==> src/rtl/ins_cache_pkg.sv <==
// ins_cache_pkg: state codes shared by the instruction cache
// and the program counter that polls it.
package ins_cache_pkg;

   typedef enum logic [3:0] {
      IDLE     = 4'd0,
      LOAD_INS = 4'd1,
      LOAD_END = 4'd2,
      SENT_INS = 4'd3,
      MISS     = 4'd4
   } ic_state_e;

   // The program counter waits for this code before fetching.
   localparam logic [3:0] ST_SENT_INS = 4'd3;

endpackage

==> src/rtl/ins_cache_ram.sv <==
// ins_cache_ram: single-port block store with a registered,
// enable-held read port.
module ins_cache_ram #(
   parameter int DEPTH = 64,
   parameter int WIDTH = 32,
   parameter int AW    = 6
) (
   input  logic             clk,
   input  logic             rst,
   input  logic             we_i,
   input  logic             re_i,
   input  logic [AW-1:0]    addr_i,
   input  logic [WIDTH-1:0] wdata_i,
   output logic [WIDTH-1:0] rdata_o
);

   logic [WIDTH-1:0] mem_q [DEPTH];
   logic [WIDTH-1:0] rdata_q;

   always_ff @(posedge clk) begin
      if (we_i) mem_q[addr_i] <= wdata_i;
   end

   always_ff @(posedge clk or negedge rst) begin
      if (!rst) rdata_q <= '0;
      else if (re_i && !we_i) rdata_q <= mem_q[addr_i];
   end

   assign rdata_o = rdata_q;

endmodule

==> src/rtl/ins_cache_ctrl.sv <==
// ins_cache_ctrl: one-block instruction cache filled from DDR
// on demand, serving the program counter fetch port.
module ins_cache_ctrl
   import ins_cache_pkg::*;
#(
   parameter int ADDR_WIDTH_MEM  = 16,
   parameter int ISA_DEPTH       = 64,
   parameter int TOTAL_ISA_DEPTH = 128,
   parameter int DDR_ADDR_WIDTH  = 28,
   parameter int ISA_WIDTH       = 32,
   parameter int ISA_BASE_DDR    = 0
) (
   input  logic                      clk,
   input  logic                      rst,
   input  logic [ADDR_WIDTH_MEM-1:0] addr_ins,
   output logic [ISA_WIDTH-1:0]      instruction,
   output logic                      ins_cache_rdy,
   output logic [3:0]                st_cur_ins_cache,
   output logic [9:0]                load_times,
   output logic                      ddr_rd_en,
   output logic [DDR_ADDR_WIDTH-1:0] ddr_addr,
   input  logic                      ddr_data_valid,
   input  logic [ISA_WIDTH-1:0]      ddr_data
);

   localparam int LOG2 = $clog2(ISA_DEPTH);
   localparam int FW   = LOG2 + 1;
   localparam int WW   = ADDR_WIDTH_MEM + 10;

   ic_state_e                 state_q;
   logic [ADDR_WIDTH_MEM-1:0] block_base_q;
   logic [FW-1:0]             fill_cnt_q;
   logic [9:0]                load_times_q;
   logic                      rd_en_q;
   logic                      rdy_q;
   logic [DDR_ADDR_WIDTH-1:0] ddr_addr_q;
   logic [DDR_ADDR_WIDTH-1:0] ddr_addr_d;

   logic [WW-1:0]   addr_w;
   logic [WW-1:0]   win_hi;
   logic [WW-1:0]   win_lo;
   logic [WW-1:0]   fill_pos;
   logic            in_range;
   logic            hit;
   logic            fill_done;
   logic            ram_we;
   logic            ram_re;
   logic [LOG2-1:0] ram_addr;

   assign addr_w    = WW'(addr_ins);
   assign win_hi    = WW'(load_times_q) << LOG2;
   assign win_lo    = win_hi - WW'(ISA_DEPTH);
   assign in_range  = addr_w < WW'(TOTAL_ISA_DEPTH);
   assign hit       = in_range && (addr_w >= win_lo)
                      && (addr_w < win_hi);
   assign fill_pos  = WW'(block_base_q) + WW'(fill_cnt_q);
   // A short last block stops at the end of the program.
   assign fill_done = (fill_cnt_q == FW'(ISA_DEPTH))
                      || (fill_pos >= WW'(TOTAL_ISA_DEPTH));
   assign ddr_addr_d = DDR_ADDR_WIDTH'(ISA_BASE_DDR)
                       + DDR_ADDR_WIDTH'({fill_pos, 3'b000});

   assign ram_we   = (state_q == LOAD_INS) && rd_en_q
                     && ddr_data_valid && !fill_done;
   assign ram_re   = (state_q == SENT_INS) && hit;
   assign ram_addr = ram_we ? fill_cnt_q[LOG2-1:0]
                            : addr_ins[LOG2-1:0];

   always_ff @(posedge clk or negedge rst) begin
      if (!rst) begin
         state_q      <= IDLE;
         block_base_q <= '0;
         fill_cnt_q   <= '0;
         load_times_q <= '0;
         rd_en_q      <= 1'b0;
         rdy_q        <= 1'b0;
         ddr_addr_q   <= '0;
      end else begin
         rdy_q <= 1'b0;
         case (state_q)
            IDLE: begin
               block_base_q <= '0;
               fill_cnt_q   <= '0;
               state_q      <= LOAD_INS;
            end
            LOAD_INS: begin
               if (fill_done) begin
                  rd_en_q <= 1'b0;
                  state_q <= LOAD_END;
               end else if (rd_en_q) begin
                  if (ddr_data_valid) begin
                     rd_en_q    <= 1'b0;
                     fill_cnt_q <= fill_cnt_q + FW'(1);
                  end
               end else begin
                  rd_en_q    <= 1'b1;
                  ddr_addr_q <= ddr_addr_d;
               end
            end
            LOAD_END: begin
               load_times_q <= 10'(block_base_q >> LOG2) + 10'd1;
               state_q      <= SENT_INS;
            end
            SENT_INS: begin
               if (hit) rdy_q <= 1'b1;
               else if (in_range) state_q <= MISS;
            end
            MISS: begin
               block_base_q <= addr_ins
                               & ~ADDR_WIDTH_MEM'(ISA_DEPTH - 1);
               fill_cnt_q   <= '0;
               state_q      <= LOAD_INS;
            end
            default: state_q <= IDLE;
         endcase
      end
   end

   ins_cache_ram #(
      .DEPTH (ISA_DEPTH),
      .WIDTH (ISA_WIDTH),
      .AW    (LOG2)
   ) u_ram (
      .clk     (clk),
      .rst     (rst),
      .we_i    (ram_we),
      .re_i    (ram_re),
      .addr_i  (ram_addr),
      .wdata_i (ddr_data),
      .rdata_o (instruction)
   );

   assign ins_cache_rdy    = rdy_q;
   assign st_cur_ins_cache = state_q;
   assign load_times       = load_times_q;
   assign ddr_rd_en        = rd_en_q;
   assign ddr_addr         = ddr_addr_q;

endmodule
==> config.mk <==
export PLATFORM = ihp-sg13g2
export DESIGN_NAME = ins_cache_ctrl
export DESIGN_NICKNAME = d
export VERILOG_FILES = /design/src/rtl/ins_cache_pkg.sv /design/src/rtl/ins_cache_ram.sv /design/src/rtl/ins_cache_ctrl.sv
export SDC_FILE = /design/constraint.sdc
export NUM_CORES = 2
export LEC_CHECK = 0
export BUFFER_PORTS_ARGS = -buffer_cell sg13g2_buf_2
export CORE_MARGIN = 20
export CORE_UTILIZATION = 52
export CTS_CLUSTER_DIAMETER = 150
export CTS_CLUSTER_SIZE = 7
export DETAILED_ROUTE_END_ITERATION = 12
export PLACE_DENSITY = 0.69
export SLEW_MARGIN = 20
export SYNTH_ARGS = -nofsm -noshare
export SYNTH_HDL_FRONTEND = slang
export SYNTH_SLANG_ARGS = --single-unit
export TNS_END_PERCENT = 50
==> constraint.sdc <==
create_clock -name clk -period 3.95 [get_ports clk]
set_input_delay 0.1975 -clock clk [delete_from_list [all_inputs] [get_ports clk]]
set_output_delay 0.1975 -clock clk [all_outputs]
set_load 0.005 [all_outputs]
==> ihp-sg13g2_excerpts/config.mk <==
# Excerpt of ihp-sg13g2/config.mk
# The design's config.mk overrides what is set with ?=.
export DONT_USE_CELLS += \
sg13g2_lgcp_1 \
sg13g2_sighold \
sg13g2_slgcp_1 \
sg13g2_dfrbp_2
export IO_PLACER_V ?= Metal2
export IO_PLACER_H ?= Metal3
export MIN_ROUTING_LAYER    ?= Metal2
export MAX_ROUTING_LAYER    ?= Metal5
==> ihp-sg13g2_excerpts/tech.lef <==
# Excerpt of ihp-sg13g2/lef/sg13g2_tech.lef
LAYER Metal2
  TYPE ROUTING ;
  DIRECTION VERTICAL ;
  PITCH 0.48 ;
  WIDTH 0.20 ;
END Metal2
LAYER Metal3
  TYPE ROUTING ;
  DIRECTION HORIZONTAL ;
  PITCH 0.42 ;
  WIDTH 0.20 ;
END Metal3
LAYER Metal4
  TYPE ROUTING ;
  DIRECTION VERTICAL ;
  PITCH 0.48 ;
  WIDTH 0.20 ;
END Metal4
LAYER Metal5
  TYPE ROUTING ;
  DIRECTION HORIZONTAL ;
  PITCH 0.42 ;
  WIDTH 0.20 ;
END Metal5
# Excerpt of ihp-sg13g2/lef/sg13g2_stdcell.lef
SITE CoreSite
  CLASS CORE ;
  SIZE 0.48 BY 3.78 ;
END CoreSite
==> ihp-sg13g2_excerpts/setRC.tcl <==
# Excerpt of ihp-sg13g2/setRC.tcl
# Resistance in kohm and capacitance in pF, per um of wire. Final timing uses extracted values instead.
set_layer_rc -layer Metal2 -resistance 2.53519E-03 -capacitance 1.69121E-04
set_layer_rc -layer Metal3 -resistance 1.54329E-03 -capacitance 1.82832E-04
set_layer_rc -layer Metal4 -resistance 6.31424E-04 -capacitance 1.66454E-04
set_layer_rc -layer Metal5 -resistance 6.84051E-04 -capacitance 8.57431E-05
set_wire_rc -signal -resistance 2.07259E-03 -capacitance 1.73072E-04
set_wire_rc -clock -resistance 2.48603E-03 -capacitance 1.44812E-04
==> ihp-sg13g2_excerpts/cells.lib <==
/* Excerpt of the cell library that the flow read, with its values unchanged. Cells: for some kinds
   of gate, the type with the most total area after synthesis. It also covers part of the worst
   setup path after synthesis. Delay tables are given for some arcs of that path, cut to the rows
   and columns near its slews and loads. Where several tables fit an arc's edges, the slowest sets
   its delay; tables that set no delay on this path are left out. Other cells, attributes and tables
   are omitted. */
/* ihp-sg13g2/lib/sg13g2_stdcell_typ_1p20V_25C.lib */
library (sg13g2_stdcell_typ_1p20V_25C) {
  delay_model : table_lookup;
  capacitive_load_unit (1,pf);
  leakage_power_unit : "1pW";
  time_unit : "1ns";
  voltage_unit : "1V";
  nom_temperature : 25;
  nom_voltage : 1.2;
  operating_conditions (sg13g2_stdcell_typ_1p20V_25C) {
    process : 1;
    temperature : 25;
    voltage : 1.2;
  }
  lu_table_template (TIMING_DELAY_7x7ds1) {
    variable_1 : input_net_transition;
    variable_2 : total_output_net_capacitance;
  }
  cell (sg13g2_a21o_1) {
    area : 12.7008;
    pin (X) {
      direction : "output";
      function : "((A1*A2)+B1)";
      max_capacitance : 0.3;
      timing () {
        related_pin : "A1";
        timing_sense : positive_unate;
        timing_type : combinational;
        when : "!B1";
        cell_fall (TIMING_DELAY_7x7ds1) {
          index_1 ("0.0186, 0.0966");
          index_2 ("0.001, 0.0234");
          values ( \
            "0.0920313, 0.15567", \
            "0.121914, 0.18623" \
          );
        }
      }
    }
    pin (A1) {
      direction : "input";
      capacitance : 0.00271758;
    }
    pin (A2) {
      direction : "input";
      capacitance : 0.00280734;
    }
    pin (B1) {
      direction : "input";
      capacitance : 0.00263163;
    }
  }
  cell (sg13g2_a22oi_1) {
    area : 10.8486;
    cell_leakage_power : 138.865;
    pin (Y) {
      direction : "output";
      function : "!((A1*A2)+(B1*B2))";
      max_capacitance : 0.3;
    }
    pin (A1) {
      direction : "input";
      capacitance : 0.00310361;
    }
    pin (A2) {
      direction : "input";
      capacitance : 0.00309569;
    }
    pin (B1) {
      direction : "input";
      capacitance : 0.00303787;
    }
    pin (B2) {
      direction : "input";
      capacitance : 0.00301539;
    }
  }
  cell (sg13g2_and4_1) {
    area : 14.5152;
    pin (X) {
      direction : "output";
      function : "(A*B*C*D)";
      max_capacitance : 0.3;
      timing () {
        related_pin : "C";
        timing_sense : positive_unate;
        timing_type : combinational;
        cell_fall (TIMING_DELAY_7x7ds1) {
          index_1 ("0.0186, 0.0966, 0.174");
          index_2 ("0.001, 0.0234");
          values ( \
            "0.072987, 0.131599", \
            "0.111721, 0.171103", \
            "0.138432, 0.19938" \
          );
        }
      }
    }
    pin (A) {
      direction : "input";
      capacitance : 0.00236977;
    }
    pin (B) {
      direction : "input";
      capacitance : 0.00249579;
    }
    pin (C) {
      direction : "input";
      capacitance : 0.00249119;
    }
    pin (D) {
      direction : "input";
      capacitance : 0.00249915;
    }
  }
  cell (sg13g2_dfrbpq_1) {
    area : 48.9888;
    cell_leakage_power : 510.516;
    pin (Q) {
      direction : "output";
      function : "IQ";
      max_capacitance : 0.3;
    }
    pin (CLK) {
      direction : "input";
      capacitance : 0.00276968;
    }
    pin (D) {
      direction : "input";
      capacitance : 0.00141962;
    }
    pin (RESET_B) {
      direction : "input";
      capacitance : 0.00508666;
    }
    ff (IQ,IQN) {
      clear : "RESET_B'";
      clocked_on : "CLK";
      next_state : "D";
    }
  }
  cell (sg13g2_mux2_1) {
    area : 18.144;
    cell_leakage_power : 246.339;
    pin (X) {
      direction : "output";
      function : "(!S*A0)+(S*A1)";
      max_capacitance : 0.3;
      timing () {
        related_pin : "A1";
        timing_sense : positive_unate;
        timing_type : combinational;
        cell_fall (TIMING_DELAY_7x7ds1) {
          index_1 ("0.0186, 0.0966, 0.174");
          index_2 ("0.001, 0.0234");
          values ( \
            "0.0969935, 0.171768", \
            "0.128675, 0.204437", \
            "0.152699, 0.230586" \
          );
        }
      }
    }
    pin (A0) {
      direction : "input";
      capacitance : 0.00278055;
    }
    pin (A1) {
      direction : "input";
      capacitance : 0.00288461;
    }
    pin (S) {
      direction : "input";
      capacitance : 0.00505031;
    }
  }
  cell (sg13g2_nor4_2) {
    area : 21.7728;
    pin (Y) {
      direction : "output";
      function : "!(A+B+C+D)";
      max_capacitance : 0.6;
      timing () {
        related_pin : "A";
        timing_sense : negative_unate;
        timing_type : combinational;
        cell_rise (TIMING_DELAY_7x7ds1) {
          index_1 ("0.0186, 0.0966");
          index_2 ("0.001, 0.0468, 0.078");
          values ( \
            "0.111204, 0.386114, 0.570494", \
            "0.13666, 0.41212, 0.597162" \
          );
        }
      }
    }
    pin (A) {
      direction : "input";
      capacitance : 0.00575888;
    }
    pin (B) {
      direction : "input";
      capacitance : 0.00571716;
    }
    pin (C) {
      direction : "input";
      capacitance : 0.00567206;
    }
    pin (D) {
      direction : "input";
      capacitance : 0.00553397;
    }
  }
}
; ---- Yosys cells after proc, flatten, opt, wreduce, memory -nomap -nowiden
; Memory sizes are Yosys's and may differ from the RTL's. A register that Yosys moved wholly into a read port is not among the register bits.
; Index checks and enable logic that the tools add are counted.
[classes]
muxes = 17
addsub = 4
n_eq_ne = 11
n_reduce_logical = 18
order_cmp = 4
bitwise_logic = 2
[ops]
columns = op, n
row1 = $pmux 16 s2, 1
row2 = $ge 16x26->1, 1
row3 = $mux 7, 3
row4 = $add 16x7->17, 1
row5 = $ge 17x8->1 const B, 1
row6 = $sub 16x7->17 const B, 1
row7 = $lt 16x16->1, 1
row8 = $lt 16x8->1 const B, 1
row9 = $pmux 4 s4, 1
row10 = $pmux 7 s2, 1
row11 = $mux 4, 3
row12 = $ne 2x2->1 const B, 6
row13 = $add 10x1->10 const B, 1
row14 = $eq 4x2->1 const B, 2
row15 = $add 7x1->7 const B, 1
row16 = $eq 7x7->1 const B, 1
row17 = $logic_and 1x1->1, 7
row18 = $mux 1, 7
row19 = $mux 6, 1
row20 = $reduce_and 3->1, 2
row21 = $eq 4x1->1 const B, 1
row22 = $eq 4x3->1 const B, 1
row23 = $logic_not 4->1, 1
row24 = $reduce_and 4->1, 1
row25 = other kinds (5), 9
[totals]
ram_bits = 2048
output_inout_bits = 76
input_bits = 51
register_bits = 64
mem_count = 1
wordCells = 64
[memory_table]
columns = name, words, word_bits, rd, rd_ports_with_merged_regs, wr, line_no
row1 = u_ram.mem_q, 64, 32, 1, 1, 1, ins_cache_ram.sv:17  ; logic [WIDTH-1:0] mem_q [DEPTH];

; ---- Depth between registers and ports, before layout
[depth]
depth_word = 7
mapped_depth = 19

; ---- Hierarchy
; Synthesis repeated with hierarchy kept, for this count alone.
[hier_totals]
hier_cells = 7371
area_unflattened_um2 = 186084.7
[by_module_without_submodules]
columns = mod, area_per_inst_um2, instances, cells_per_inst
row1 = ins_cache_ram, 181055.3, 1, 7050
row2 = ins_cache_ctrl, 5029.4, 1, 321

; ---- Worst setup path before layout
; No wires, ideal clock.
[synth_timing]
path_kind = register to register
startpoint = reg fill_cnt_q[2]
endpoint = reg u_ram.rdata_q[8], in the netlist u_ram.rdata_o[8], read port of u_ram.mem_q
path_stages_with_launch = 19
slack_ns = 1.806
t_arrival_ns = 2.022
synth_period_minus_slack_ns = 2.144
path_cell_list = dfrbpq_1 buf_8 nor3_2 buf_4 and4_1 buf_4 nor4_2 buf_4 nand4_1 buf_4 buf_16 a21o_1 buf_8 buf_16 a221oi_1 nand4_1 a221oi_1 nand4_1 mux2_1
[synth_via]
elab_chain_len = 7
[synth_rtl]
columns = item, line_no
row1 = start: declaration, ins_cache_ctrl.sv:32  ; logic [FW-1:0] fill_cnt_q;
row2 = start signal: assignment, ins_cache_ctrl.sv:93  ; fill_cnt_q <= fill_cnt_q + FW'(1);
row3 = $add 16x7->17, ins_cache_ctrl.sv:56  ; assign fill_pos = WW'(block_base_q) + WW'(fill_cnt_q);
row4 = $ge 17x8->1, ins_cache_ctrl.sv:59  ; || (fill_pos >= WW'(TOTAL_ISA_DEPTH));
row5 = $logic_or 1x1->1, ins_cache_ctrl.sv:59
row6 = $logic_not 1->1, ins_cache_ctrl.sv:64  ; && ddr_data_valid && !fill_done;
row7 = $logic_and 1x1->1, ins_cache_ctrl.sv:64
row8 = $logic_not 1->1, ins_cache_ram.sv:26  ; else if (re_i && !we_i) rdata_q <= mem_q[addr_i];
row9 = $logic_and 1x1->1, ins_cache_ram.sv:26
row10 = end: declaration, ins_cache_ram.sv:18  ; logic [WIDTH-1:0] rdata_q;
; Several ways; a longest one is shown, not always the timed one.
; A chain may end at the register's enable or synchronous reset.

; ---- Final worst setup path
[layout_timing]
startpoint = reg block_base_q[6]
endpoint = mem u_ram.mem_q[26][7]
[layout_via]
elab_chain_len = 7
[layout_rtl]
columns = item, line_no
row1 = start: declaration, ins_cache_ctrl.sv:31  ; logic [ADDR_WIDTH_MEM-1:0] block_base_q;
row2 = start signal: assignment, ins_cache_ctrl.sv:109  ; block_base_q <= addr_ins
row3 = $add 16x7->17 (*), ins_cache_ctrl.sv:56
row4 = $ge 17x8->1 (*), ins_cache_ctrl.sv:59
row5 = $logic_or 1x1->1 (*), ins_cache_ctrl.sv:59
row6 = $logic_not 1->1 (*), ins_cache_ctrl.sv:64
row7 = $logic_and 1x1->1 (*), ins_cache_ctrl.sv:64
row8 = $mux 1, ins_cache_ram.sv:21  ; if (we_i) mem_q[addr_i] <= wdata_i;
row9 = $mux 1 (implied by the code), ins_cache_ram.sv:21
row10 = end: declaration, ins_cache_ram.sv:17
; Every way passes the cells marked *; elsewhere a longest branch is shown, timed or not.

; ---- The excerpt's cells in the synthesized netlist
[synth_cells_by_type]
columns = lib_cell, n, area_um2
row1 = dfrbpq_1, 2129, 104297.2
row2 = mux2_1, 2217, 40225.2
row3 = a22oi_1, 1443, 15654.5
row4 = a21o_1, 54, 685.8
row5 = and4_1, 14, 203.2
row6 = nor4_2, 3, 65.3
row7 = types not in the excerpt (32), 3665, 35948.7
row8 = all cells, 9525, 197080.0

; ---- Slew, load and delay along the worst setup path after synthesis
; No wires, ideal clock.
[synth_path_start]
path_kind = register to register
launch_clock_arrival_ns = 0.0000
[synth_arcs]
columns = lib_cell, arc, edge_in_out, input_transition_ns, fanout, load_cap_pF, cell_delay_ns, t_out_ns
row1 = dfrbpq_1, CLK to Q, rise to rise, 0.0000, 1, 0.0087, 0.1698, 0.1698
row2 = buf_8, A to X, rise to rise, 0.0467, 10, 0.0308, 0.0812, 0.2510
row3 = nor3_2, A to Y, rise to fall, 0.0300, 1, 0.0036, 0.0339, 0.2849
row4 = buf_4, A to X, fall to fall, 0.0235, 6, 0.0170, 0.0759, 0.3608
row5 = and4_1, C to X, fall to fall, 0.0282, 1, 0.0036, 0.0844, 0.4452
row6 = buf_4, A to X, fall to fall, 0.0261, 3, 0.0114, 0.0733, 0.5185
row7 = nor4_2, A to Y, fall to rise, 0.0243, 1, 0.0039, 0.1302, 0.6487
row8 = buf_4, A to X, rise to rise, 0.0999, 5, 0.0163, 0.1266, 0.7753
row9 = nand4_1, B to Y, rise to fall, 0.0369, 1, 0.0036, 0.0977, 0.8730
row10 = buf_4, A to X, fall to fall, 0.0792, 4, 0.0273, 0.1099, 0.9829
row11 = buf_16, A to X, fall to fall, 0.0372, 10, 0.0405, 0.0790, 1.0619
row12 = a21o_1, A1 to X, fall to fall, 0.0241, 1, 0.0084, 0.1153, 1.1771
row13 = buf_8, A to X, fall to fall, 0.0435, 5, 0.0539, 0.0936, 1.2708
row14 = buf_16, A to X, fall to fall, 0.0362, 9, 0.0286, 0.0764, 1.3472
row15 = a221oi_1, A2 to Y, fall to rise, 0.0219, 1, 0.0031, 0.1388, 1.4860
row16 = nand4_1, D to Y, rise to fall, 0.1095, 1, 0.0030, 0.1276, 1.6136
row17 = a221oi_1, A2 to Y, fall to rise, 0.0775, 1, 0.0031, 0.1605, 1.7741
row18 = nand4_1, D to Y, rise to fall, 0.1095, 1, 0.0028, 0.1267, 1.9008
row19 = mux2_1, A1 to X, fall to fall, 0.0753, 1, 0.0014, 0.1215, 2.0223
[synth_capture]
t_arrival_ns = 2.0223
t_required_ns = 3.8279
slack_ns = 1.8056

==> results_tabular.tex <==
\begin{tabular}{lr}
\hline
Metric & Value \\
\hline
\multicolumn{2}{l}{\textbf{Run status}} \\
Result of the run & complete, but fails checks \\
Violated checks & fanout limit \\
\multicolumn{2}{l}{\textbf{Logic synthesis}} \\
Largest cells by area after synthesis & dfrbpq\_1, mux2\_1, a22oi\_1, a221oi\_1, buf\_4 \\
Post-synthesis share of cell area spent on xor and xnor gates & 0.133\% \\
Fraction of the mapped netlist area in compound gates & 13.2\% \\
Post-synthesis sequential area ratio & 52.9\% \\
Largest family of logic cells by synthesized area & multiplexers \\
Post-synthesis average cell area & 20.7 µm² \\
Simple-gate area share of the yosys netlist & 6.46\% \\
Area share of the largest cell type after synthesis & 52.9\% \\
Cell variety after synth & 38 \\
Ys Warns & 1 \\
Post-synthesis sequential element count & 2,129 \\
Area leader, netlist & dfrbpq\_1 \\
Instance count of the mapped netlist & 9,525 \\
Netlist Area Pre-Place & 0.197 mm² \\
Mux share of post-synthesis cell area & 20.4\% \\
\multicolumn{2}{l}{\textbf{Floorplanning}} \\
Height of the chip & 656 µm \\
Overall die area & 0.430 mm² \\
Tap Cells & 0 \\
Number of placement rows & 162 \\
Initial core utilization & 52.3\% \\
Die extent in x & 656 µm \\
Number of ports placed on the die boundary & 127 \\
Area of the core & 0.377 mm² \\
\multicolumn{2}{l}{\textbf{Timing}} \\
Slew at the pin with the worst max-slew slack & 1740 ps \\
Setup repair after global routing missed its margin & false \\
Setup skew after layout & 25.6 ps \\
Hold Violations, Final & 0 \\
Number of pins exceeding their max-slew limit in the final report & 0 \\
Count of endpoints failing setup in the final report & 0 \\
Pins over their fanout limit & 1 \\
Peak clock frequency supported by timing & 256 MHz \\
Period minus WS final & 3900 ps \\
Summed negative setup slack over all endpoints & 0 ps \\
Worst max-slew margin expressed relative to the limit & 30.6\% \\
Final worst path period share & 98.8\% \\
\multicolumn{2}{l}{\textbf{Min path}} \\
Type of the most critical hold path & in2reg \\
Worst hold path depth & 3 \\
Hold path start & ddr\_data[12] \\
WHS Endpoint & u\_ram.mem\_q[16][12] \\
\multicolumn{2}{l}{\textbf{Place}} \\
Total placed instance area & 0.214 mm² \\
Final RePlAce weighted congestion & 0.598 \\
Post-detail-place hpwl & 511,000 µm \\
Placed cells & 12,100 \\
Port Buffers & 114 \\
\multicolumn{2}{l}{\textbf{Drt}} \\
Via Count & 97,500 \\
Remaining DRCs & 0 \\
Post-detailed-routing wire length & 683,000 µm \\
Wire per inst & 54.3 µm \\
Routed via count divided by cell count & 7.75 \\
Number of optimization iterations in the first detailed-route pass & 5 \\
Violation count after the first detailed-routing iteration & 12,300 \\
Post-detailed-route count of antenna-violating nets & 0 \\
\multicolumn{2}{l}{\textbf{Global routing}} \\
Via count of the first global-routing pass & 91,600 \\
Congestion Overflow GR & 0 \\
Initial antenna violation count & 11 \\
Wire length of the first global-routing pass & 913,000 µm \\
All-Layer GR Usage & 19.5\% \\
Pin count of the biggest net entering global routing & 17 \\
\multicolumn{2}{l}{\textbf{Finish}} \\
\# nets final & 12,600 \\
Fraction of layout cells with a size suffix above 1 & 7.36\% \\
Number of inserted filler cells in the final layout & 17,900 \\
Final Instance Count excl. Fillers & 12,600 \\
Final Instance Area & 0.233 mm² \\
Layout area overhead & 18.2\% \\
\multicolumn{2}{l}{\textbf{Setup path}} \\
Kind of critical path & reg2reg \\
Crit path launch type & flop \\
Arrival time of data at the critical path endpoint & 4250 ps \\
Sort of element at the end of the critical path & flop \\
Endpoint of the lowest-slack register-to-register path & u\_ram.mem\_q[26][7] \\
Critical path fanouts, max & 8 \\
Logic depth of the worst register-to-register path & 11 \\
Source of the worst register-to-register timing path & block\_base\_q[6] \\
Data required time at the worst endpoint & 4300 ps \\
Register-to-register path setup slack & 50 ps \\
\multicolumn{2}{l}{\textbf{Clock network}} \\
Root Driver & buf\_16 \\
Clk pin slew, worst setup/hold paths & 20 ps \\
Max clock buf depth & 4 \\
H-tree levels & 6 \\
Clock Sinks & 2,129 \\
CTS tree & built \\
Latest clock arrival within the worst-skew pair & 480 ps \\
TritonCTS buffer count & 386 \\
\multicolumn{2}{l}{\textbf{Job}} \\
MaxCap Viol Count & 0 \\
\multicolumn{2}{l}{\textbf{Pwr}} \\
Pwr Density & 227 mW/mm² \\
Leakage Power & 10,600 nW \\
Sum of internal, switching and leakage power & 52.8 mW \\
Largest vdd supply drop & 0.00817 V \\
\hline
\end{tabular}
## flip-flops by register name (all words and copies together), names as in the netlist
name	count
ddr_rd_en	1
st_cur_ins_cache	3
fill_cnt_q	7
u_ram.mem_q	2048
ddr_addr	17
u_ram.rdata_o	32
block_base_q	10
ins_cache_rdy	1
load_times	10
## worst max-delay path: stages, from the launching register on
cell	delay, ps
dfrbpq_1	250
nand4_1	290
nor4_2	200
a21oi_1	140
buf_1	180
nor4_1	470
a21o_1	260
and2_1	340
buf_2	290
nand2_1	750
buf_2	390
mux2_1	190
## placed cells by master, fill, tap and decap left out, types with 4 or more instances in the layout
| cell | count |
|---|---|
| antennanp | 6 |
| nand3b_1 | 11 |
| buf_2 | 410 |
| and2_1 | 94 |
| buf_4 | 64 |
| a22oi_1 | 1443 |
| dlygate4sd3_1 | 43 |
| and4_1 | 14 |
| nand3_1 | 202 |
| nand2b_1 | 76 |
| nor3_1 | 39 |
| buf_16 | 401 |
| xor2_1 | 7 |
| buf_1 | 1267 |
| mux2_1 | 2217 |
| buf_8 | 37 |
| dfrbpq_1 | 2129 |
| nand2_1 | 374 |
| or2_1 | 29 |
| or4_1 | 11 |
| nor4_2 | 4 |
| nor2b_1 | 49 |
| o21ai_1 | 302 |
| or3_1 | 6 |
| a21oi_1 | 210 |
| and3_1 | 40 |
| tielo | 12 |
| nor2_1 | 269 |
| a221oi_1 | 344 |
| a21o_1 | 54 |
| tiehi | 2048 |
| xnor2_1 | 11 |
| nor4_1 | 55 |
| nand4_1 | 165 |
| inv_1 | 132 |
## synth_stat cells, drive strengths merged
library cell  instances
nand2               376
and2                 94
xnor2                11
buf                1228
a21o                 55
nor2                271
nor4                 59
o21ai               302
nand3b               11
and3                 40
tiehi                 1
nand2b               76
dfrbpq             2129
nor3                 41
nand4               165
or2                  29
or4                  11
nor2b                49
a21oi               210
a22oi              1443
or3                   6
mux2               2217
a221oi              344
nand3               202
xor2                  7
inv                 133
tielo                 1
and4                 14
## metal layers
layer | vias up | wire [µm] | global-route usage (%)
Metal2 | 46400 | 267000 | 40.7
Metal3 | 8869 | 307000 | 32.3
Metal4 | 931 | 93500 | 4.96
Metal5 | - | 15400 | 1.07
Metal1 | 41300 | - | -
## kinds of logic (layout without fill, tap and decap cells)
| family | after synthesis | after routing |
|---|---|---|
| AOI/OAI and AO/OA | 2354 | 2354 |
| xor gates and xnor gates | 18 | 18 |
| buffers and inverters | 1361 | 2357 |
| DFF | 2129 | 2129 |
| muxes | 2217 | 2217 |
| other | 2 | 2066 |
| and+or+nand+nor | 1444 | 1444 |
## area by class of cell
type	count	area (µm²)	area share, %
Sequential cell	2129	104000	44.8
Multi-Input combinational cell	6033	79300	34.0
Clock buffer	401	18200	7.81
Timing Repair Buffer	1821	15400	6.62
Tie cell	2060	15000	6.42
Inverter	133	729	0.313
Antenna cell	6	32.7	0.0140
Clock inverter	2	18.1	0.00779
## repair_timing
item                                   CTS  global route
setup endpoints to repair                6            27
setup buffers                            0             0
gates resized for setup                  1             2
hold buffers                            43             0
endpoints found under the hold margin  185             0
## stage by stage
step	hold slack (ps)	setup slack, ps	utilization, %
after global placement	265	-14.8	56.8
after detailed placement	268	-89.8	56.8
after global routing	29.7	22.9	61.8
final	136	47.6	61.8
after CTS	18.4	136	61.8
after floorplan	265	1810	-
## power breakdown
part           switching (mW)  internal [mW]  total [mW]
registers              0.0116           29.2        29.2
logic                    1.14          0.260        1.40
clock network            7.39           14.8        22.2
total                    8.54           44.2        52.8
## worst max path at each step
stage / startpoint / to / slack [ps] / cells past startpoint
after global routing: block_base_q[7] / u_ram.mem_q[26][14] / 20 / 11
after detailed placement: block_base_q[6] / u_ram.rdata_o[8] / -90 / 11
after global placement: block_base_q[6] / u_ram.rdata_o[8] / -10 / 11
after floorplan: fill_cnt_q[2] / u_ram.rdata_o[8] / 1810 / 18
after CTS: block_base_q[7] / u_ram.mem_q[41][7] / 140 / 11
final: block_base_q[6] / u_ram.mem_q[26][7] / 50 / 11
Power figures use the tool's default switching activity.
